===== config.mk =====
export PLATFORM = asap7
export DESIGN_NAME = mem_access_ctrl
export DESIGN_NICKNAME = d
export VERILOG_FILES = /design/src/rtl/mem_access_pkg.sv /design/src/rtl/mac_load_extend.sv /design/src/rtl/mem_access_ctrl.sv
export SDC_FILE = /design/constraint.sdc
export NUM_CORES = 1
export LEC_CHECK = 0
export BUFFER_PORTS_ARGS = -buffer_cell BUFx2_ASAP7_75t_R
export CORE_ASPECT_RATIO = 2
export CORE_MARGIN = 0.75
export CORE_UTILIZATION = 41
export CORNER = TC
export DETAILED_ROUTE_END_ITERATION = 10
export PLACE_DENSITY = 0.65
export SETUP_SLACK_MARGIN = 15.0
export SYNTH_ARGS = -nofsm -noshare
export SYNTH_HDL_FRONTEND = slang
export SYNTH_SLANG_ARGS = --single-unit
export TNS_END_PERCENT = 50

===== constraint.sdc =====
# times in ps, capacitances in fF
create_clock -name CLK -period 420 [get_ports CLK]
set_clock_uncertainty 20 [all_clocks]
set_input_delay 84 -clock CLK [delete_from_list [all_inputs] [get_ports CLK]]
set_output_delay 84 -clock CLK [all_outputs]
set_load 2 [all_outputs]

===== src/rtl/mem_access_pkg.sv =====
// Shared encodings, FSM states and size helpers for the byte-serial memory access controller.
package mem_access_pkg;

  localparam logic [2:0] MS_BYTE  = 3'b000;
  localparam logic [2:0] MS_HALF  = 3'b001;
  localparam logic [2:0] MS_WORD  = 3'b010;
  localparam logic [2:0] MS_SBYTE = 3'b100;
  localparam logic [2:0] MS_SHALF = 3'b101;

  typedef enum logic [1:0] {
    ST_IDLE = 2'd0,
    ST_WAIT = 2'd1,
    ST_XFER = 2'd2,
    ST_DONE = 2'd3
  } mac_state_e;

  // Reserved size codes fall through to a full word.
  function automatic logic [2:0] byte_count(input logic [2:0] ms);
    case (ms)
      MS_BYTE, MS_SBYTE: byte_count = 3'd1;
      MS_HALF, MS_SHALF: byte_count = 3'd2;
      default:           byte_count = 3'd4;
    endcase
  endfunction

  function automatic logic is_misaligned(input logic [2:0] ms, input logic [1:0] addr_lo);
    case (byte_count(ms))
      3'd2:    is_misaligned = addr_lo[0];
      3'd4:    is_misaligned = (addr_lo != 2'b00);
      default: is_misaligned = 1'b0;
    endcase
  endfunction

endpackage


===== src/rtl/mac_load_extend.sv =====
// Combinational load formatter: right-justified assembled bytes are zero- or
// sign-extended according to the access size.
module mac_load_extend
  import mem_access_pkg::*;
(
  input  logic [31:0] raw_i,
  input  logic [2:0]  ms_i,
  output logic [31:0] data_o
);

  always_comb begin
    data_o = raw_i;
    case (ms_i)
      MS_BYTE:  data_o = {24'h000000, raw_i[7:0]};
      MS_SBYTE: data_o = {{24{raw_i[7]}}, raw_i[7:0]};
      MS_HALF:  data_o = {16'h0000, raw_i[15:0]};
      MS_SHALF: data_o = {{16{raw_i[15]}}, raw_i[15:0]};
      default:  data_o = raw_i;
    endcase
  end

endmodule


===== src/rtl/mem_access_ctrl.sv =====
// Byte-serial big-endian load/store controller between a CPU MAR/MDR and a byte RAM.
// Optional macro MEM_ALIGN_CHECK_EN rejects misaligned halfword/word accesses with ALIGN_ERR.
module mem_access_ctrl
  import mem_access_pkg::*;
#(
  parameter int ADDR_W      = 8,
  parameter int WAIT_CYCLES = 0
)
(
  input  logic              CLK,
  input  logic              RESET,
  input  logic              MOV,
  input  logic              RW,
  input  logic [2:0]        MS,
  input  logic [31:0]       ADDR,
  input  logic [31:0]       DATA_IN,
  output logic              MOC,
  output logic [31:0]       DATA_OUT,
  output logic              ALIGN_ERR,
  output logic [ADDR_W-1:0] MEM_ADDR,
  output logic [7:0]        MEM_WDATA,
  output logic              MEM_WE,
  input  logic [7:0]        MEM_RDATA
);

  localparam bit HAS_WAIT = (WAIT_CYCLES > 0);
  localparam int WCNT_W   = (WAIT_CYCLES > 1) ? $clog2(WAIT_CYCLES) : 1;
  localparam logic [WCNT_W-1:0] WAIT_LAST = WCNT_W'(HAS_WAIT ? WAIT_CYCLES - 1 : 0);
  localparam mac_state_e BYTE_START = HAS_WAIT ? ST_WAIT : ST_XFER;

  mac_state_e        state_q, state_d;
  logic              rw_q, rw_d;
  logic [2:0]        ms_q, ms_d;
  logic [ADDR_W-1:0] addr_q, addr_d;
  logic [31:0]       shift_q, shift_d;
  logic [1:0]        idx_q, idx_d;
  logic [WCNT_W-1:0] wcnt_q, wcnt_d;
  logic [31:0]       dout_q, dout_d;

  logic [2:0]        nbytes;
  logic [1:0]        last_idx;
  logic [31:0]       assembled;
  logic [31:0]       load_ext;

  assign nbytes    = byte_count(ms_q);
  assign last_idx  = 2'(nbytes - 3'd1);
  assign assembled = {shift_q[23:0], MEM_RDATA};

  mac_load_extend u_load_extend (
    .raw_i  (assembled),
    .ms_i   (ms_q),
    .data_o (load_ext)
  );

`ifdef MEM_ALIGN_CHECK_EN
  logic aerr_q, aerr_d;
`endif

  always_comb begin
    state_d = state_q;
    rw_d    = rw_q;
    ms_d    = ms_q;
    addr_d  = addr_q;
    shift_d = shift_q;
    idx_d   = idx_q;
    wcnt_d  = wcnt_q;
    dout_d  = dout_q;
`ifdef MEM_ALIGN_CHECK_EN
    aerr_d  = aerr_q;
`endif
    case (state_q)
      ST_IDLE: begin
        if (MOV) begin
          rw_d    = RW;
          ms_d    = MS;
          addr_d  = ADDR[ADDR_W-1:0];
          idx_d   = 2'd0;
          wcnt_d  = '0;
          state_d = BYTE_START;
          // Store data is pre-shifted so the most significant byte to send sits in [31:24].
          if (RW) begin
            shift_d = 32'h0;
          end else begin
            case (byte_count(MS))
              3'd1:    shift_d = {DATA_IN[7:0], 24'h000000};
              3'd2:    shift_d = {DATA_IN[15:0], 16'h0000};
              default: shift_d = DATA_IN;
            endcase
          end
`ifdef MEM_ALIGN_CHECK_EN
          aerr_d = 1'b0;
          if (is_misaligned(MS, ADDR[1:0])) begin
            aerr_d  = 1'b1;
            state_d = ST_DONE;
          end
`endif
        end
      end
      ST_WAIT: begin
        if (wcnt_q == WAIT_LAST) begin
          wcnt_d  = '0;
          state_d = ST_XFER;
        end else begin
          wcnt_d = wcnt_q + 1'b1;
        end
      end
      ST_XFER: begin
        shift_d = assembled;
        if (idx_q == last_idx) begin
          state_d = ST_DONE;
          if (rw_q) begin
            dout_d = load_ext;
          end
        end else begin
          idx_d   = idx_q + 2'd1;
          state_d = BYTE_START;
        end
      end
      ST_DONE: begin
        if (!MOV) begin
          state_d = ST_IDLE;
        end
      end
      default: state_d = ST_IDLE;
    endcase
  end

  always_ff @(posedge CLK or negedge RESET) begin
    if (!RESET) begin
      state_q <= ST_IDLE;
      rw_q    <= 1'b0;
      ms_q    <= 3'b000;
      addr_q  <= '0;
      shift_q <= 32'h0;
      idx_q   <= 2'd0;
      wcnt_q  <= '0;
      dout_q  <= 32'h0;
    end else begin
      state_q <= state_d;
      rw_q    <= rw_d;
      ms_q    <= ms_d;
      addr_q  <= addr_d;
      shift_q <= shift_d;
      idx_q   <= idx_d;
      wcnt_q  <= wcnt_d;
      dout_q  <= dout_d;
    end
  end

`ifdef MEM_ALIGN_CHECK_EN
  always_ff @(posedge CLK or negedge RESET) begin
    if (!RESET) begin
      aerr_q <= 1'b0;
    end else begin
      aerr_q <= aerr_d;
    end
  end
  assign ALIGN_ERR = aerr_q;
`else
  assign ALIGN_ERR = 1'b0;
`endif

  // Byte k of the access lands at ADDR+k, wrapping naturally at the top of the array.
  assign MEM_ADDR  = addr_q + ADDR_W'(idx_q);
  assign MEM_WDATA = shift_q[31:24];
  assign MEM_WE    = (state_q == ST_XFER) && !rw_q;
  assign MOC       = (state_q == ST_DONE);
  assign DATA_OUT  = dout_q;

  if (ADDR_W < 32) begin : g_addr_hi
    logic unused_addr_hi;
    assign unused_addr_hi = ^ADDR[31:ADDR_W];
  end

endmodule


---- Word level (Yosys, flattened, before mapping) ----
Cells that the tools add are included.
word-level totals
  flip-flop bits (word level) ............. 81
  latch bits .............................. 0
  bits in writable memories ............... 0
  bits in read-only memories .............. 0
  output and inout port bits .............. 51
  word-level logic and storage cells ...... 66
  memories ................................ 0
operators by class
  add/sub/neg operators ................... 4
  multipliers ............................. 0
  div/mod/pow operators ................... 0
  $lt $le $gt $ge ......................... 0
  eq/ne operators ......................... 16
  shift operators ......................... 0
  mux-type cells .......................... 21
  bitwise gates (word level) .............. 0
  reductions and logical operators ........ 17
operator list
  kind                                                 count
  one-hot mux 32 bit (2 select lines)                  2
  one-hot mux 32 bit (4 select lines)                  1
  two-way mux 32 bit                                   2
  equality test 3 bit, second input constant           4
  two-way mux 2 bit                                    5
  equality test 3 x 1 -> 1 bit, second input constant  3
  two-way mux 3 bit                                    3
  AND reduction 3 bit                                  3
  adder 8 x 2 -> 8 bit                                 1
  inequality test 2 bit, second input constant         4
  one-hot mux 2 bit (2 select lines)                   2
  one-hot mux 2 bit (4 select lines)                   1
  OR reduction 2 bit                                   4
  logical NOT 3 bit                                    2
  one-hot mux 3 bit (2 select lines)                   1
  AND reduction 2 bit                                  3
  equality test 2 bit, second input constant           2
  nonzero test 2 bit                                   2
  equality test 3 x 2 -> 1 bit, second input constant  1
  two-way mux 1 bit                                    3
  adder 2 x 1 -> 2 bit, second input constant          1
  equality test 2 x 1 -> 1 bit, second input constant  1
  equality test 2 bit                                  1
  logical NOT 2 bit                                    1
  other kinds (5)                                      5

---- Logic depth before layout (Yosys ltp) ----
Gate-level depths: netlist of run 1.
  word-level depth ........................ 11
  depth in mapped cells ................... 7
  gate-level depth less buffers ........... 6

---- By module ----
Synthesis of run 1 repeated with hierarchy kept, for this count alone.
second synthesis, totals
  cells, all modules ...................... 499
  area total of the unflattened synthesis .. 68.162 µm²
by module, submodules not included
  module           times used  cells an instance  area an instance (µm²)
  mem_access_ctrl  1           457                63.773
  mac_load_extend  1           42                 4.389

---- Least setup slack after synthesis of run 1 ----
OpenSTA, ideal clock, no wires.
  path kind ............................... register to output
  start ................................... register idx_q[1]
  end ..................................... output port MEM_ADDR[7]
  arrival ................................. 268.2 ps
  setup slack ............................. 47.8 ps
  stages on the path, launching flop included .. 7
  cells stage by stage .................... DFFASRHQNx1 -> INVx1 -> FAx1 -> OR3x1 -> OR3x1 -> NOR2x1 -> XNOR2x2
between the ends
  longest elaborated chain between the ends .. 1
RTL lines
  element                 RTL line                source
  from (decl)             mem_access_ctrl.sv:36   logic [1:0] idx_q, idx_d;
  from (signal assigned)  mem_access_ctrl.sv:144  idx_q <= idx_d;
  adder 8 x 2 -> 8 bit    mem_access_ctrl.sv:164  assign MEM_ADDR = addr_q + ADDR_W'(idx_q);
  to (decl)               mem_access_ctrl.sv:20   output logic [ADDR_W-1:0] MEM_ADDR,
Every way passes these cells.

---- Final worst setup path of run 1 ----
  start ................................... register addr_q[0]
  end ..................................... output port MEM_ADDR[7]
between the ends
  longest elaborated chain between the ends .. 1
RTL lines
  element                 RTL line                source
  from (decl)             mem_access_ctrl.sv:34   logic [ADDR_W-1:0] addr_q, addr_d;
  from (signal assigned)  mem_access_ctrl.sv:142  addr_q <= addr_d;
  adder 8 x 2 -> 8 bit    mem_access_ctrl.sv:164
Every way passes these cells.

==> results of run 1 <==
## final cells by class
class	instances	area (sq um)
well taps	132	3.85
clock inverters	4	0.350
inverters	82	3.62
repair buffers	121	9.36
clock buffers	11	1.20
flip-flops and latches	80	30.3
tie cells	81	3.54
fillers	903	79.0
multi-input cells	273	28.5
## cell families (layout without fill, tap and decap cells)
kind of cell	Yosys count	after routing	share of synthesized area (%)
fa+ha+maj	1	1	0.306
simple gates	130	130	17.8
flops	80	80	45.5
buf+inv	124	218	11.7
compound gates	135	135	22.9
other cells	2	81	0.131
xor+xnor	7	7	1.71
## flip-flops by register name, indices dropped and copies added (netlist names)
register / count
DATA_OUT: 32
addr_q: 8
idx_q: 2
ms_q: 3
rw_q: 1
shift_q: 32
state_q: 2
## how the worst max path moves through the flow
stage,from,to,slack [ps],cells after the start
detailed placement,addr_q[0]$_DFFE_PN0P_,MEM_ADDR[7],32,7
finish,addr_q[0]$_DFFE_PN0P_,MEM_ADDR[7],-22,7
global route,addr_q[0]$_DFFE_PN0P_,MEM_ADDR[7],-37,7
CTS,addr_q[0]$_DFFE_PN0P_,MEM_ADDR[7],-31,7
floorplan,idx_q[1]$_DFFE_PN0P_,MEM_ADDR[7],48,6
global placement,addr_q[0]$_DFFE_PN0P_,MEM_ADDR[7],34,7
## worst max-delay path, stage by stage (launching register included)
cell         delay [ps]
DFFASRHQNx1          67
NOR2x1               21
FAx1                 28
OR3x1                47
OR3x1                40
NOR2x1               15
XNOR2x2              37
BUFx6f               18
## repair_timing
action                     CTS  global route
setup buffers                2             3
gates cloned                 0             0
setup endpoints to repair    4             4
gates resized for setup      4             4
pin swaps                    6             4
## power by group
group	internal (mW)	leakage [nW]	switching [mW]	total [mW]
clock	0.0554	1.86	0.0791	0.134
sequential	0.406	14.6	0.0871	0.493
combinational	0.382	33.7	0.386	0.769
## layout by cell type, fill, tap and decap left out, types with 3 or more instances in the layout
master / count
BUFx2: 101
DFFASRHQNx1: 80
TIEHIx1: 80
INVx1: 80
OA21x2: 58
NOR2x1: 50
OR3x1: 28
OR4x1: 25
AO21x1: 23
OA211x2: 18
BUFx3: 17
AOI22x1: 16
AO221x1: 16
NAND2x1: 11
BUFx4: 9
AND2x2: 7
XOR2x2: 4
AND3x1: 4
INVx4: 4
BUFx6f: 4
OAI21x1: 3
## routing by layer
layer  GRT usage [%]  wire, um
M4              2.72       109
M6                 0         0
M7                 0         0
M2              16.5       482
M5              3.18        61
M3              22.1       897
==> impl_metrics.env, run 1 <==
export IMPL_status="complete, but fails checks"
export IMPL_violations="setup timing"
export IMPL_worstMarginPinSlew_ps=148
export IMPL_rrSetupSlack_ps=61
export IMPL_grt_max_degree=34
export IMPL_final_nets=728
export IMPL_maxCapViolations=0
export IMPL_fin_tns_setup_ps=-29.6
export IMPL_p_per_area_nw_per_um2=17300
export IMPL_setup_slack_ps=-22.3
export IMPL_ys_ff_latch=80
export IMPL_cts_tree="done"
export IMPL_ant_nets=0
export IMPL_grt_usage_pct=9.29
export IMPL_cts_hold_buf=0
export IMPL_required_ps=316
export IMPL_gp_congestion=0.564
export IMPL_yosys_warnings=1
export IMPL_ys_types=30
export IMPL_clk_pin_slew_ps=23
export IMPL_rsz0062_at_grt="true"
export IMPL_wl_um=1550
export IMPL_grt_pass1_vias=4672
export IMPL_hold_viol=0
export IMPL_dr_pass1_iters=4
export IMPL_rows=66
export IMPL_clk_latency_ps=65
export IMPL_die_w_um=10.5
export IMPL_syn_cell_area_sq_um=66.7
export IMPL_dp_cells=764
export IMPL_hold_slack_ps=10.9
export IMPL_critPathCaptureType="primary output"
export IMPL_max_freq_mhz=2260
export IMPL_clock_sinks=80
export IMPL_ys_top_cells_by_count="INVx1, DFFASRHQNx1, OA21x2, NOR2x1, OR3x1"
export IMPL_r2r_end="DATA_OUT[0]$_DFFE_PN0P_"
export IMPL_synth_top_area_share_pct=45.5
export IMPL_preCtsSetupSlack_ps=31.7
export IMPL_grt_overflow=0
export IMPL_drive_above_1_share_pct=35.3
export IMPL_synth_top_cell_by_area="DFFASRHQNx1"
export IMPL_yosysMostFrequentCell="INVx1"
export IMPL_r2r_start="state_q[1]$_DFFE_PN0P_"
export IMPL_wl_per_cell_um=1.98
export IMPL_cts_root_buf="BUFx4"
export IMPL_vias=4917
export IMPL_utilization_pct=50.5
export IMPL_p_leak_nw=50.1
export IMPL_syn_area_per_cell_sq_um=0.139
export IMPL_r2r_cells=4
export IMPL_area_delta_synth_final_pct=21.1
export IMPL_synthTopCellsByArea="DFFASRHQNx1, OA21x2, NOR2x1"
export IMPL_cp_max_fo=4
export IMPL_io_pins=130
export IMPL_hpwl_um=1230
export IMPL_viasPerCell=6.27
export IMPL_ys_flop_type="DFFASRHQNx1"
export IMPL_numCtsBuffers=9
export IMPL_power_mw=1.40
export IMPL_synth_cells=479
export IMPL_crit_arrival_ps=338
export IMPL_grt_pass1_wl_um=2350
export IMPL_post_route_min_period_ps=442
export IMPL_final_cells=784
export IMPL_portBuffers=104
export IMPL_crit_type="reg -> out"
export IMPL_drc=0
export IMPL_drt_iter0_markers=108
export IMPL_slew_headroom_pct=53.7
export IMPL_htree_levels=3
export IMPL_irDropWorstVdd_v=0.00402
export IMPL_synth_seq_area_share_pct=45.5
export IMPL_core_area_sq_um=160
export IMPL_postLayoutCellArea_sq_um=80.7
export IMPL_cts_path_max_buffers=2
export IMPL_fin_crit_sh_pct=105
export IMPL_setup_viol=2
export IMPL_setup_worst_path_start_class="flop"
export IMPL_placed_area_sq_um=78.5
export IMPL_hold_class="in -> async"
export IMPL_die_y_um=19.5
export IMPL_n_antenna_cell=0
export IMPL_dieArea_sq_um=205
export IMPL_initial_utilization_pct=41.7
export IMPL_final_max_slew_viol_count=0
export IMPL_synth_async_sr_flop_share_pct=100
(Power assumes the default switching activity.)
==> inputs of run 2 (changes only) <==
--- a/config.mk
+++ b/config.mk
@@ -5,15 +5,16 @@
 export SDC_FILE = /design/constraint.sdc
 export NUM_CORES = 1
 export LEC_CHECK = 0
+export ABC_AREA = 1
 export BUFFER_PORTS_ARGS = -buffer_cell BUFx2_ASAP7_75t_R
 export CORE_ASPECT_RATIO = 2
 export CORE_MARGIN = 0.75
-export CORE_UTILIZATION = 41
+export CORE_UTILIZATION = 28
 export CORNER = TC
 export DETAILED_ROUTE_END_ITERATION = 10
-export PLACE_DENSITY = 0.65
+export PLACE_DENSITY = 0.48
 export SETUP_SLACK_MARGIN = 15.0
 export SYNTH_ARGS = -nofsm -noshare
 export SYNTH_HDL_FRONTEND = slang
 export SYNTH_SLANG_ARGS = --single-unit
-export TNS_END_PERCENT = 50
+export TNS_END_PERCENT = 5
==> run 2 against run 1 <==
  * The run now ends clean
  * Fmax increased by 8.0%
  * Final cell count is 12% higher
  * Clock power rose by 49%
  * Non-clock buffer count increased by 2
  * Sequential share of layout area decreased by 4.9 points
  * Worst hold slack improved by 5.1 ps
  * Synthesized cell count grew 11%
  * First-iteration DRC count increased by 22%
  * Design area rose by 15%
  * Sequential power is 1% lower
  * Wire length grew 16%
  * Critical path type unchanged
  * Highest routed layer unchanged
==> impl_metrics.env, run 2 <==
export IMPL_final_common_cell="BUFx2"
export IMPL_fin_tns_setup_ps=0
export IMPL_hold_viol=0
export IMPL_irDropWorstVdd_v=0.00346
export IMPL_required_ps=316
export IMPL_drive_above_1_share_pct=37.2
export IMPL_worst_path_largest_cell_delay_ps=64
export IMPL_ys_ff_latch=80
export IMPL_cts_root_buf="BUFx8"
export IMPL_m2_length_um=663
export IMPL_cp_top_family="simple AND/OR/NAND/NOR gates"
export IMPL_synth_top_area_share_pct=39.7
export IMPL_yosysMostFrequentCell="NAND2x1"
export IMPL_grt_usage_pct=7.02
export IMPL_hold_slack_ps=16.0
export IMPL_rsz0062_at_grt="true"
export IMPL_p_leak_nw=59.9
export IMPL_synth_cells=532
export IMPL_cp_max_fo=2
export IMPL_internal_power_mw=0.918
export IMPL_critPathBufInv=1
export IMPL_dr_pass1_iters=2
export IMPL_dieArea_sq_um=328
export IMPL_final_nets=782
export IMPL_cts_path_max_buffers=2
export IMPL_clock_sinks=80
export IMPL_routed_wl_m4_um=106
export IMPL_crit_type="reg -> out"
export IMPL_syn_area_per_cell_sq_um=0.144
export IMPL_grt_pass1_vias=5129
export IMPL_slew_headroom_pct=33.2
export IMPL_rows=86
export IMPL_hold_class="in -> async"
export IMPL_worstMarginPinSlew_ps=214
export IMPL_yosys_warnings=1
export IMPL_p_sw_share_pct=43.7
export IMPL_critPathSlowestCell="DFFASRHQNx1"
export IMPL_grt_pass1_wl_um=2820
export IMPL_drc=0
export IMPL_synth_seq_area_share_pct=39.7
export IMPL_area_delta_synth_final_pct=21.7
export IMPL_die_y_um=24.9
export IMPL_clk_pin_slew_ps=18
export IMPL_power_mw=1.63
export IMPL_setup_worst_path_start_class="flop"
export IMPL_initial_utilization_pct=28.2
export IMPL_io_pins=130
export IMPL_ys_flop_type="DFFASRHQNx1"
export IMPL_synth_async_sr_flop_share_pct=100
export IMPL_core_area_sq_um=271
export IMPL_grt_max_degree=53
export IMPL_portBuffers=104
export IMPL_vias=5058
export IMPL_fin_crit_sh_pct=97.5
export IMPL_crit_arrival_ps=306
export IMPL_m3_length_um=964
export IMPL_p_switching_mw=0.713
export IMPL_syn_cell_area_sq_um=76.4
export IMPL_numCtsBuffers=9
export IMPL_grt_overflow=0
export IMPL_gp_congestion=0.554
export IMPL_wl_um=1800
export IMPL_p_seq_share_pct=29.9
export IMPL_die_w_um=13.2
export IMPL_wl_per_cell_um=2.05
export IMPL_drt_iter0_markers=132
export IMPL_ys_top_cells_by_count="NAND2x1, DFFASRHQNx1, INVx1, OAI21x1, OA21x2"
export IMPL_critPathCaptureType="primary output"
export IMPL_clk_latency_ps=56
export IMPL_ys_types=31
export IMPL_htree_levels=3
export IMPL_setup_viol=0
export IMPL_pwr_share_clk_pct=12.2
export IMPL_p_comb_share_pct=57.9
export IMPL_n_antenna_cell=0
export IMPL_synthTopCellsByArea="DFFASRHQNx1, NAND2x1, OAI21x1"
export IMPL_status="completed"
export IMPL_synth_top_cell_by_area="DFFASRHQNx1"
export IMPL_post_route_min_period_ps=410
export IMPL_viasPerCell=5.75
export IMPL_maxCapViolations=0
export IMPL_max_freq_mhz=2440
export IMPL_hpwl_um=1430
export IMPL_final_max_slew_viol_count=0
export IMPL_crit_chain="NOR2x1 > FAx1 > NOR2x1 > NAND2x1 > NOR3x1 > NAND2x1 > XOR2x2 > BUFx3"
export IMPL_ant_nets=0
export IMPL_p_per_area_nw_per_um2=17600
export IMPL_cts_tree="done"
export IMPL_final_cell_mix="BUFx2, NAND2x1, DFFASRHQNx1, TIEHIx1, INVx1"
[run 2: cell count changes in the layout (fill, tap and decap cells not counted), moves of 23 or more]
cell,delta
OR3x1,-27
NAND2x2,+32
OR4x1,-25
NOR2x1,-36
NAND2x1,+70
OA21x2,-23
OAI21x1,+47
INVx1,-27
[run 2: layout make-up]
type | count | area [sq um]
fillers | 1337 | 178
multi-input cells | 347 | 39.1
flip-flops and latches | 80 | 30.3
repair buffers | 123 | 9.59
well taps | 172 | 5.02
tie cells | 81 | 3.54
inverters | 60 | 2.77
clock buffers | 13 | 2.33
clock inverters | 3 | 0.248
[run 2: metal layers]
metal / GRT usage, % / share of wire (%) / vias up
M1: - / - / 1953
M2: 14.1 / 37 / 2858
M3: 15.3 / 54 / 199
M4: 2.10 / 5.9 / 48
M5: 2.54 / 3.6 / 0
M6: 0 / 0 / 0
M7: 0 / 0 / -
[run 2: stage by stage]
stage                     setup WS (ps)  utilization (%)  instances  instance area [sq um]
after floorplan                    65.6                -        611                   79.8
after global placement             33.1             33.1        857                   89.7
after detailed placement           32.8             33.1        857                   89.7
after CTS                          2.49             34.3        879                   92.8
after global routing              -5.41             34.3        879                   92.9
final                              10.3             34.3        879                   92.9
[run 2: repair_timing]
item | CTS | global route
pin swaps | 2 | 0
hold buffers | 0 | 0
setup buffers | 6 | 0
endpoints found under the setup margin | 4 | 4
gates resized for setup | 0 | 4
endpoints found under the hold margin | 0 | 0
[run 2: final timing paths]
path / from / to / slack (ps) / depth (start not counted)
max reg2reg: state_q[0]$_DFFE_PN0P_ / DATA_OUT[15]$_DFFE_PN0P_ / 81 / 8
min reg2reg: shift_q[24]$_DFFE_PN0P_ / shift_q[24]$_DFFE_PN0P_ / 38 / 1
max in group asynchronous: RESET / DATA_OUT[3]$_DFFE_PN0P_ / 257 / 2
min: RESET / state_q[0]$_DFFE_PN0P_ / 16 / 1
min in group CLK: MOV / state_q[1]$_DFFE_PN0P_ / 27 / 2
max: addr_q[0]$_DFFE_PN0P_ / MEM_ADDR[7] / 10 / 8
[run 2: logic make-up (layout without fill, tap and decap cells)]
family	Yosys count	count (layout)	synth area share, %
simple gates	192	192	26.9
other cells	2	81	0.115
flops	80	80	39.7
xor+xnor	8	8	1.68
compound gates	146	146	22.3
buf+inv	103	199	8.99
fa+ha+maj	1	1	0.267
[run 2: power groups by stage]
stage               logic [mW]  registers (mW)  clock network [mW]
CTS                      0.952           0.490               0.202
finish                   0.945           0.488               0.199
floorplan                0.805           0.473                   0
global placement         0.931           0.497                   0
detailed placement       0.936           0.498                   0
global route             0.998           0.497               0.210
==> inputs of run 3 (changes only) <==
--- a/config.mk
+++ b/config.mk
@@ -7,12 +7,14 @@
 export LEC_CHECK = 0
 export ABC_AREA = 1
 export BUFFER_PORTS_ARGS = -buffer_cell BUFx2_ASAP7_75t_R
+export CELL_PAD_IN_SITES_DETAIL_PLACEMENT = 2
+export CELL_PAD_IN_SITES_GLOBAL_PLACEMENT = 2
 export CORE_ASPECT_RATIO = 2
 export CORE_MARGIN = 0.75
 export CORE_UTILIZATION = 28
 export CORNER = TC
 export DETAILED_ROUTE_END_ITERATION = 10
-export PLACE_DENSITY = 0.48
+export PLACE_DENSITY = 0.66
 export SETUP_SLACK_MARGIN = 15.0
 export SYNTH_ARGS = -nofsm -noshare
 export SYNTH_HDL_FRONTEND = slang
==> run 3 against run 2 <==
  * Critical path depth unchanged
  * Via count up 1.4%
  * Sequential cell count unchanged
  * Sequential power about the same
  * Utilization up 0.24 points
  * Setup slack worse by 1.2 ps
  * Critical path type unchanged
  * Critical endpoint unchanged
  * Largest power group unchanged
  * Highest routed layer unchanged
==> impl_metrics.env, run 3 (same netlist as run 2, synthesis figures left out) <==
export IMPL_final_cell_mix="BUFx2, NAND2x1, DFFASRHQNx1, TIEHIx1, INVx1"
export IMPL_hold_path_end="state_q[1]$_DFFE_PN0P_"
export IMPL_slew_headroom_pct=33.8
export IMPL_post_route_min_period_ps=411
export IMPL_cts_path_max_buffers=2
export IMPL_die_w_um=13.2
export IMPL_numCtsBuffers=9
export IMPL_rsz0062_at_grt="true"
export IMPL_hold_depth=2
export IMPL_grt_overflow=0
export IMPL_final_common_cell="BUFx2"
export IMPL_grt_pass1_vias=5405
export IMPL_portBuffers=104
export IMPL_area_delta_synth_final_pct=22.5
export IMPL_core_area_sq_um=271
export IMPL_clk_latency_ps=56
export IMPL_htree_levels=3
export IMPL_vias=5130
export IMPL_cts_hold_buf=0
export IMPL_setup_viol=0
export IMPL_cts_tree="done"
export IMPL_grt_max_degree=81
export IMPL_crit_arrival_ps=307
export IMPL_utilization_pct=34.6
export IMPL_io_pins=130
export IMPL_initial_utilization_pct=28.2
export IMPL_grt_pass1_wl_um=3000
export IMPL_clk_pin_slew_ps=17
export IMPL_viasPerCell=5.80
export IMPL_p_leak_nw=61.3
export IMPL_grt_usage_pct=7.51
export IMPL_gp_congestion=0.553
export IMPL_rows=86
export IMPL_dieArea_sq_um=328
export IMPL_status="completed"
export IMPL_dr_pass1_iters=3
export IMPL_required_ps=316
export IMPL_worstMarginPinSlew_ps=212
export IMPL_hpwl_um=1520
export IMPL_critPathSlowestCell="DFFASRHQNx1"
export IMPL_irDropWorstVdd_v=0.00286
export IMPL_drt_iter0_markers=112
export IMPL_p_per_area_nw_per_um2=17600
export IMPL_ant_nets=0
export IMPL_crit_type="reg -> out"
export IMPL_rrSetupSlack_ps=89
export IMPL_hold_class="in -> reg"
export IMPL_r2r_start="ms_q[1]$_DFFE_PN0P_"
export IMPL_maxCapViolations=0
export IMPL_die_y_um=24.9
export IMPL_wl_um=1920
export IMPL_cts_root_buf="BUFx8"
export IMPL_setup_worst_path_start_class="flop"
export IMPL_crit_chain="NOR2x1 > FAx1 > NOR2x1 > NAND2x1 > NOR3x1 > NAND2x1 > XOR2x2 > BUFx6f"
export IMPL_fin_crit_sh_pct=97.8
export IMPL_max_freq_mhz=2430
export IMPL_cp_max_fo=2
export IMPL_wl_per_cell_um=2.17
export IMPL_r2r_end="DATA_OUT[19]$_DFFE_PN0P_"
export IMPL_drc=0
export IMPL_power_mw=1.65
export IMPL_dp_cells=859
export IMPL_final_nets=787
export IMPL_hold_viol=0
export IMPL_r2r_cells=5
export IMPL_final_cells=884
export IMPL_hold_slack_ps=26.3
export IMPL_min_from="MOV"
export IMPL_critPathBufInv=1
export IMPL_worst_path_largest_cell_delay_ps=63
export IMPL_clock_sinks=80
export IMPL_drive_above_1_share_pct=37.6
export IMPL_n_antenna_cell=0
export IMPL_final_max_slew_viol_count=0
export IMPL_critPathCaptureType="primary output"
export IMPL_cp_top_family="simple AND/OR/NAND/NOR gates"
-- run 3: how the worst max path moves through the flow --
stage          cells after the start           to                  start  slack (ps)
6_report                           8  MEM_ADDR[7]  addr_q[0]$_DFFE_PN0P_           9
5_1_grt                            8  MEM_ADDR[7]   idx_q[0]$_DFFE_PN0P_          -8
2_1_floorplan                      7  MEM_ADDR[7]   idx_q[0]$_DFFE_PN0P_          66
4_1_cts                            8  MEM_ADDR[7]   idx_q[0]$_DFFE_PN0P_           6
3_3_place_gp                       8  MEM_ADDR[7]   idx_q[1]$_DFFE_PN0P_          34
3_5_place_dp                       8  MEM_ADDR[7]   idx_q[1]$_DFFE_PN0P_          29
-- run 3: final cells by class --
class	instances	area (sq um)
clock buffer	15	2.55
clock inverter	1	0.0729
fill	1609	177
inverter	60	2.77
multi-input combinational	347	39.1
sequential	80	30.3
tap	172	5.02
tie	81	3.54
timing repair buffer	128	10.2
-- run 3: repair_timing --
item | in CTS | in global routing
endpoints found under the setup margin | 4 | 4
setup buffers | 7 | 2
gates resized for setup | 0 | 4
cloned | 0 | 0
pin swaps | 2 | 2
-- run 3: routing by layer --
layer  up-vias  wire (um)  global-route usage (%)
M7           -          0                       0
M6           0          0                       0
M5           0         65                    2.63
M4          51        110                    2.52
M3         205       1070                    17.4
M2        2911        667                    13.8
M1        1963          -                       -
-- run 3: power by group --
| part | internal, mW | leakage [nW] | total (mW) | switching (mW) |
|---|---|---|---|---|
| clock | 0.118 | 3.56 | 0.199 | 0.0815 |
| combinational | 0.417 | 43.4 | 0.961 | 0.544 |
| sequential | 0.398 | 14.3 | 0.489 | 0.0916 |
| total | 0.932 | 61.3 | 1.65 | 0.717 |
-- run 3: metrics by stage --
| stage | worst slack [ps] | area (sq um) | setup TNS [ps] |
|---|---|---|---|
| global placement | 33.6 | 90.1 | 0 |
| global route | -7.62 | 93.6 | -14.8 |
| CTS | 6.39 | 93.3 | 0 |
| floorplan | 65.6 | 79.8 | 0 |
| detailed placement | 28.8 | 90.1 | 0 |
| finish | 9.11 | 93.6 | 0 |
